[config.mk]
export PLATFORM = ihp-sg13g2
export DESIGN_NAME = bht_update_queue
export DESIGN_NICKNAME = d
export VERILOG_FILES = /design/src/rtl/riscv_pkg.sv /design/src/rtl/ariane_pkg.sv /design/src/rtl/bht_update_queue.sv
export SDC_FILE = /design/constraint.sdc
export NUM_CORES = 1
export LEC_CHECK = 0
export BUFFER_PORTS_ARGS = -buffer_cell sg13g2_buf_4
export CAP_MARGIN = 5
export CORE_ASPECT_RATIO = 1.5
export CORE_MARGIN = 25
export CORE_UTILIZATION = 59
export CTS_CLUSTER_DIAMETER = 50
export DETAILED_ROUTE_END_ITERATION = 7
export GPL_TIMING_DRIVEN = 1
export PLACE_DENSITY_LB_ADDON = 0.25
export SETUP_SLACK_MARGIN = 0.15
export SYNTH_ARGS = -nofsm -noshare
export SYNTH_HDL_FRONTEND = slang
export SYNTH_SLANG_ARGS = --single-unit
[constraint.sdc]
create_clock -name clk_i -period 3.15 [get_ports clk_i]
set_clock_uncertainty 0.2 [all_clocks]
set_input_delay 0.315 -clock clk_i [delete_from_list [all_inputs] [get_ports clk_i]]
set_output_delay 0.315 -clock clk_i [all_outputs]
set_load 0.05 [all_outputs]
[src/rtl/riscv_pkg.sv]
// Core-wide RISC-V architectural constants shared by the front-end blocks.
package riscv;
  localparam int unsigned VLEN = 64;
endpackage

[src/rtl/ariane_pkg.sv]
// Branch-prediction types exchanged between the branch unit and the BHT.
package ariane_pkg;
  typedef enum logic [2:0] {
    NoCF,
    Branch,
    Jump,
    JumpR,
    Return
  } cf_t;

  typedef struct packed {
    logic                    valid;
    logic [riscv::VLEN-1:0]  pc;
    logic [riscv::VLEN-1:0]  target_address;
    logic                    is_mispredict;
    logic                    is_taken;
    cf_t                     cf_type;
  } bp_resolve_t;

  typedef struct packed {
    logic                    valid;
    logic [riscv::VLEN-1:0]  pc;
    logic                    taken;
  } bht_update_t;
endpackage

[src/rtl/bht_update_queue.sv]
// Buffers resolved conditional-branch outcomes for the BHT, coalescing repeat
// updates to the youngest entry and counting outcomes lost to overflow.
module bht_update_queue
  import ariane_pkg::*;
#(
  parameter int unsigned DEPTH     = 4,
  parameter int unsigned CNT_WIDTH = 16
) (
  input  logic                       clk_i,
  input  logic                       rst_ni,
  input  logic                       flush_i,
  input  logic                       debug_mode_i,
  input  bp_resolve_t                resolved_branch_i,
  input  logic                       update_stall_i,
  output bht_update_t                bht_update_o,
  output logic [$clog2(DEPTH):0]     level_o,
  output logic [CNT_WIDTH-1:0]       drop_cnt_o
);

  localparam int unsigned PTR_W = $clog2(DEPTH);
  localparam int unsigned LVL_W = PTR_W + 1;

  logic [riscv::VLEN-1:0] r_pc    [DEPTH];
  logic                   r_taken [DEPTH];
  logic [PTR_W-1:0]       r_rd_ptr;
  logic [PTR_W-1:0]       r_wr_ptr;
  logic [LVL_W-1:0]       r_level;
  logic [CNT_WIDTH-1:0]   r_drop_cnt;

  logic                   w_empty;
  logic                   w_full;
  logic                   w_pop;
  logic                   w_accept;
  logic [PTR_W-1:0]       w_tail;
  logic                   w_tail_popped;
  logic                   w_coalesce;
  logic                   w_push;
  logic                   w_drop;
  logic                   w_unused;

  assign w_empty  = (r_level == '0);
  assign w_full   = (r_level == LVL_W'(DEPTH));
  assign w_pop    = !w_empty && !update_stall_i && !flush_i;
  assign w_accept = resolved_branch_i.valid && (resolved_branch_i.cf_type == Branch)
                    && !debug_mode_i && !flush_i;

  // With a single entry the youngest is also the head; once it pops it can no
  // longer absorb an overwrite, so a matching outcome becomes a fresh entry.
  assign w_tail        = r_wr_ptr - PTR_W'(1);
  assign w_tail_popped = w_pop && (r_level == LVL_W'(1));
  assign w_coalesce    = w_accept && !w_empty && !w_tail_popped
                         && (r_pc[w_tail] == resolved_branch_i.pc);
  assign w_push        = w_accept && !w_coalesce && (!w_full || w_pop);
  assign w_drop        = w_accept && !w_coalesce && w_full && !w_pop;

  assign w_unused = ^{resolved_branch_i.target_address, resolved_branch_i.is_mispredict};

  always_ff @(posedge clk_i or negedge rst_ni) begin
    if (!rst_ni) begin
      r_rd_ptr   <= '0;
      r_wr_ptr   <= '0;
      r_level    <= '0;
      r_drop_cnt <= '0;
    end else begin
      if (flush_i) begin
        r_rd_ptr <= '0;
        r_wr_ptr <= '0;
        r_level  <= '0;
      end else begin
        if (w_pop)  r_rd_ptr <= r_rd_ptr + PTR_W'(1);
        if (w_push) r_wr_ptr <= r_wr_ptr + PTR_W'(1);
        r_level <= r_level + LVL_W'(w_push) - LVL_W'(w_pop);
      end
      if (w_drop && (r_drop_cnt != '1)) r_drop_cnt <= r_drop_cnt + CNT_WIDTH'(1);
    end
  end

  always_ff @(posedge clk_i) begin
    if (w_push) begin
      r_pc[r_wr_ptr]    <= resolved_branch_i.pc;
      r_taken[r_wr_ptr] <= resolved_branch_i.is_taken;
    end
    if (w_coalesce) r_taken[w_tail] <= resolved_branch_i.is_taken;
  end

  always_comb begin
    bht_update_o       = '0;
    bht_update_o.valid = w_pop;
    if (w_pop) begin
      bht_update_o.pc    = r_pc[r_rd_ptr];
      bht_update_o.taken = r_taken[r_rd_ptr];
    end
  end

  assign level_o    = r_level;
  assign drop_cnt_o = r_drop_cnt;

endmodule

==> impl_metrics.ini, run 1 <==
[status]
status = complete, no violations

[layout]
final_cell_mix = 327 x mux2_1, 281 x dfrbpq_1, 260 x tiehi
n_antenna_cell = 0
post_layout_nonfiller_instances = 1840
final_common_cell = mux2_1
fin_nets = 1969
fillers = 2012
area_delta_synth_final_pct = 22.5
drive_gt1_share_pct = 15.9

[cts]
cts_root_buf = buf_8
cts_tree = built
worstSkewPairLatency_ps = 320
cts.sink_count = 283
cts.clk_slew.worst_paths_ps = 30
cts_made_buffers = 47
htree_levels = 3
cts.path.max_buffers = 3

[yosys]
synth_top_area_share_pct = 45.9
synth_cell_type_count = 36
ys_seq_elements = 283
ys_seq_area_share_pct = 45.9
yosys_warnings = 1
yosys-top-cells-area = dfrbpq_1 46%, mux2_1 20%, mux4_1 13%
syn_area_per_cell_um2 = 23.0
yosysTopAreaCell = dfrbpq_1
syn_area_mm2 = 0.0302
synthCells = 1313

[critical_path]
crit_chain = buf_8 -> buf_8 -> inv_4 -> buf_1 -> buf_2 -> nor2_1 -> a22oi_1 -> and2_1 -> and4_1 -> nand4_1 -> or4_1 -> buf_2 -> and2_1 -> buf_4 -> buf_4 -> mux2_1
cp.required_ps = 3150
worstSetupEndpointType = flip-flop
worstPathArrival_ps = 2820
cp_num_buf_inv = 8
r2r_cells = 16
start_kind = flip-flop
slowest_stage = or4_1
critical_path_class = flip-flop to flip-flop
critPathTopFamily = buffers and inverters
crit_cells = 16
crit_fanout = 8
slowest_delay_ps = 310

[detailed_routing]
topRoutingLayerUsed = Metal5
drt_first_iter_violations = 834
wl_mm = 63.1
drc = 0
ant_nets = 0
vias = 11577
vias_per_cell = 6.29
first_pass_iters = 5
avgRoutedWirePerCell_um = 34.3
dr_wl_metal3_mm = 26.3
metal2_length_mm = 34.3
wl_metal4_mm = 2.53

[hold_path]
worstHoldPathCells = 2
hold_path.class = input pin to flip-flop

[global_route]
grt_pass1_vias = 12031
grt_pass1_wl_mm = 93.1
grt_max_degree = 9
grt_use_total_pct = 10.6
antenna_found_initial = 0
overflow = 0

[timing]
rsz0062_at_grt = false
worstMarginPinSlew_ps = 480
finalHoldWorstSlack_ps = 36.1
finalCritPeriodShare_pct = 89.6
setup_viol = 0
drv_slew = 0
drv_fanout = 0
hold_viol = 0
relSlewSlack_pct = 80.9
fmax_mhz = 355
tns_ps = 0
min_period_ps = 2820

[placed_design]
gp_congestion = 0.545
hpwl_mm = 48.7
place_inst = 1716
io_buffers = 158

[power]
p_per_area_mw_per_mm2 = 246
p_leak_nw = 1120
irDropWorstVdd_mv = 3.30

[die]
boundaryPins = 224
taps = 0
die_y_um = 327
initial_core_util_pct = 60.3
fp.dieW_um = 235
num_rows = 72
die_area_mm2 = 0.0768
core_mm2 = 0.0502

[job]
cap_violations = 0
## Yosys cell counts, drive strengths merged
library cell	instances
dfrbpq	283
nand3b	5
xor2	15
inv	37
nor2	33
a22oi	18
tiehi	1
nand2	33
a21o	5
or3	5
nor2b	9
a21oi	13
and2	78
and3	10
nor4	18
buf	163
nand2b	15
nor3	21
xnor2	35
mux2	327
nand3	25
or2	9
nand4	25
and4	4
a221oi	5
or4	3
mux4	101
o21ai	17
## state kept, by name, summed over array words and instances (netlist names)
signal / cells
r_pc: 256
drop_cnt_o: 16
r_taken: 4
level_o: 3
r_rd_ptr: 2
r_wr_ptr: 2
## final timing paths
check / startpoint / to / slack (ps)
hold reg to reg: drop_cnt_o[9]$_DFFE_PN0P_ / drop_cnt_o[9]$_DFFE_PN0P_ / 100
max in group asynchronous: rst_ni / drop_cnt_o[1]$_DFFE_PN0P_ / 1880
setup reg to reg: r_wr_ptr[0]$_DFFE_PN0P_ / r_pc[2][61]$_DFFE_PP_ / 330
hold / removal: resolved_branch_i[126] / r_pc[1][57]$_DFFE_PP_ / 40
min in group asynchronous: rst_ni / drop_cnt_o[11]$_DFFE_PN0P_ / 390
setup / recovery: r_wr_ptr[0]$_DFFE_PN0P_ / r_pc[2][61]$_DFFE_PP_ / 330
## cells by family after synthesis
family                 count (synthesis)  synth area share (%)
other                                  1                0.0240
buffers and inverters                200                  8.17
XOR/XNOR                              50                  2.40
multiplexers                         428                  32.4
flip-flops                           283                  45.9
AND/OR/NAND/NOR                      293                  9.18
AO/OA/AOI/OAI                         58                  2.00
## cell type report
| class | instances | area, um2 | area share, % |
|---|---|---|---|
| Multi-Input combinational cell | 829 | 13900 | 37.6 |
| Sequential cell | 283 | 13900 | 37.4 |
| Timing Repair Buffer | 372 | 5020 | 13.6 |
| Clock buffer | 51 | 2100 | 5.66 |
| Tie cell | 260 | 1890 | 5.09 |
| Inverter | 37 | 209 | 0.563 |
| Clock inverter | 8 | 52.6 | 0.142 |
## metrics by stage
stage	utilization [%]	setup slack, ps	power, mW	area, um2
after CTS	73.4	156	9.10	36800
after global placement	67.3	190	5.83	33800
final	73.8	329	9.11	37000
after global routing	73.8	158	9.30	37000
after floorplan	-	783	5.66	32100
after detailed placement	67.3	130	5.84	33800
## layer usage
metal / vias to the layer above / GRT usage [%]
Metal1: 5843 / -
Metal2: 5458 / 27.4
Metal3: 272 / 15.9
Metal4: 4 / 0.511
Metal5: - / 0
## timing repair
| item | 4_1_cts | 5_1_grt |
|---|---|---|
| setup buffers | 0 | 0 |
| setup endpoints to repair | 48 | 275 |
| hold buffers | 54 | 11 |
| hold endpoints to repair | 172 | 20 |
| pin swaps | 0 | 4 |
| gates resized for setup | 3 | 9 |
## power by group
part           internal, mW  switching, mW  total [mW]
combinational         0.392          0.278       0.670
sequential             5.11         0.0947        5.21
clock                  2.13           1.11        3.24
total                  7.63           1.48        9.11
Power figures use the tool's default switching activity.
==> run 2: changes to the inputs <==
--- a/config.mk
+++ b/config.mk
@@ -14,6 +14,8 @@
 export DETAILED_ROUTE_END_ITERATION = 7
 export GPL_TIMING_DRIVEN = 1
 export PLACE_DENSITY_LB_ADDON = 0.25
+export RECOVER_POWER = 25
+export REMOVE_ABC_BUFFERS = 1
 export SETUP_SLACK_MARGIN = 0.15
 export SYNTH_ARGS = -nofsm -noshare
 export SYNTH_HDL_FRONTEND = slang
==> run 2 against run 1 <==
Via count is 0.71% higher; largest cell class unchanged; final area is 1.7% higher; worst hold slack about the same; wire length fell by 2.3%; largest power group unchanged; worst setup slack got worse by 150 ps; first-iteration DRC count decreased by 11%; non-clock buffer count grew 35; combinational power decreased by 2%; sequential cell count stayed put; die area stayed put; cell count rose by 2.0%; clock power barely moved.
==> impl_metrics.ini, run 2 (same netlist as run 1, synthesis figures left out) <==
[critical_path]
slowest_stage = or4_1
worstPathArrival_ps = 2960
start_kind = flip-flop
crit_fanout = 6
path_common_cell = buf_2
critPathTopFamily = simple AND/OR/NAND/NOR gates
crit_chain = buf_8 -> buf_1 -> mux4_1 -> nor2b_1 -> nor4_2 -> buf_2 -> nand4_1 -> nor4_2 -> buf_2 -> nand4_1 -> or4_1 -> buf_8 -> and2_2 -> buf_1 -> buf_2 -> mux2_1
cp.required_ps = 3130
cp_num_buf_inv = 7
slowest_delay_ps = 310
worstSetupEndpointType = flip-flop
critical_path_class = flip-flop to flip-flop

[timing]
drv_slew = 0
finalCritPeriodShare_pct = 94.4
hold_viol = 0
setup_ws_ps = 175
setup_viol = 0
relSlewSlack_pct = 79.6
rsz0062_at_grt = true
min_period_ps = 2970
fmax_mhz = 336
drv_fanout = 0
worstMarginPinSlew_ps = 511

[detailed_routing]
ant_nets = 0
drc = 0
wl_mm = 61.6
dr_wl_metal3_mm = 24.7
drt_first_iter_violations = 745
first_pass_iters = 4
wl_metal4_mm = 2.13
avgRoutedWirePerCell_um = 32.9
metal2_length_mm = 34.8
vias_per_cell = 6.21
vias = 11659

[die]
core_mm2 = 0.0502
boundaryPins = 224
die_area_mm2 = 0.0768
die_y_um = 327
initial_core_util_pct = 60.3
num_rows = 72
taps = 0
fp.dieW_um = 235

[layout]
final_common_cell = mux2_1
largest_reg_flops = 256
post_layout_nonfiller_instances = 1876
fin_nets = 2004
final_core_util_pct = 75.1
fillers = 1990
final_cell_mix = 327 x mux2_1, 281 x dfrbpq_1, 260 x tiehi
drive_gt1_share_pct = 13.2
area_delta_synth_final_pct = 24.6
largest_register = r_pc
n_antenna_cell = 0

[cts]
worstSkewPairLatency_ps = 310
cts.sink_count = 283
cts.path.max_buffers = 3
cts_made_buffers = 47
cts.clk_slew.worst_paths_ps = 30
cts_tree = built
htree_levels = 3
cts_root_buf = buf_8

[placed_design]
hpwl_mm = 47.1
gp_congestion = 0.524
io_buffers = 158
pre_cts_slack_ps = -70.6
place_inst = 1736

[global_route]
grt_pass1_vias = 12155
grt_max_degree = 9
grt_pass1_wl_mm = 91.4
antenna_found_initial = 0
overflow = 0
grt_use_total_pct = 10.4

[power]
total_power_mw = 9.10
p_per_area_mw_per_mm2 = 242
irDropWorstVdd_mv = 4.89
p_leak_nw = 1090

[status]
status = complete, no violations

[job]
cap_violations = 0

[hold_path]
hold_path.class = input pin to flip-flop
[run 2: cell count changes in the layout (fill, tap and decap cells not counted), sizes merged]
cell,delta
buf,+35
inv,+1
[run 2: timing repair]
item,4_1_cts,5_1_grt
hold buffers,56,9
hold endpoints to repair,189,19
setup buffers,1,14
pin swaps,4,10
resized for setup,8,62
endpoints found under the setup margin,280,257
[run 2: stage by stage]
stage | cell area, um2 | hold WS, ps | setup TNS, ps
6_report | 37700 | 35.7 | 0
3_5_place_dp | 34100 | 86.3 | -8610
3_3_place_gp | 34100 | 84.0 | -17900
2_1_floorplan | 29800 | 98.6 | -511490
4_1_cts | 37200 | 0.771 | 0
5_1_grt | 37700 | 5.33 | 0
[run 2: power by group]
| part | total [mW] | internal (mW) | switching, mW |
|---|---|---|---|
| clock | 3.23 | 2.13 | 1.11 |
| combinational | 0.659 | 0.394 | 0.264 |
| sequential | 5.21 | 5.11 | 0.0970 |
[run 2: area by class of cell]
| type | instances | area, um2 | share of cell area, % |
|---|---|---|---|
| multi-input combinational | 829 | 14000 | 37.1 |
| sequential | 283 | 13900 | 36.8 |
| inverter | 37 | 209 | 0.554 |
| clock buffer | 51 | 2100 | 5.56 |
| timing repair buffer | 407 | 5600 | 14.9 |
| clock inverter | 9 | 56.2 | 0.149 |
| tie | 260 | 1890 | 5.01 |
[run 2: final timing paths]
kind	start	to	slack [ps]	cells after the start
setup reg to reg	r_wr_ptr[0]$_DFFE_PN0P_	r_pc[0][48]$_DFFE_PP_	180	16
min in group asynchronous	rst_ni	drop_cnt_o[8]$_DFFE_PN0P_	380	2
setup / recovery	r_wr_ptr[0]$_DFFE_PN0P_	r_pc[0][48]$_DFFE_PP_	180	16
hold reg to reg	drop_cnt_o[12]$_DFFE_PN0P_	drop_cnt_o[12]$_DFFE_PN0P_	90	1
hold / removal	resolved_branch_i[101]	r_pc[0][32]$_DFFE_PP_	40	2
max in group asynchronous	rst_ni	level_o[2]$_DFF_PN0_	1850	4
[run 2: worst reg2reg max path, stage by stage, from the launching register on]
cell      delay, ps
dfrbpq_2        220
buf_8           100
buf_1           100
mux4_1          230
nor2b_1          90
nor4_2          220
buf_2           140
nand4_1         160
nor4_2          200
buf_2           130
nand4_1         140
or4_1           310
buf_8           110
and2_2          130
buf_1           100
buf_2           100
mux2_1          150
[run 2: metal layers]
| metal | vias to the layer above | track usage [%] | part of all wire [%] |
|---|---|---|---|
| Metal5 | - | 0 | 0 |
| Metal4 | 0 | 0.320 | 3.5 |
| Metal3 | 291 | 15.0 | 40 |
| Metal2 | 5430 | 27.3 | 56 |
| Metal1 | 5938 | - | - |
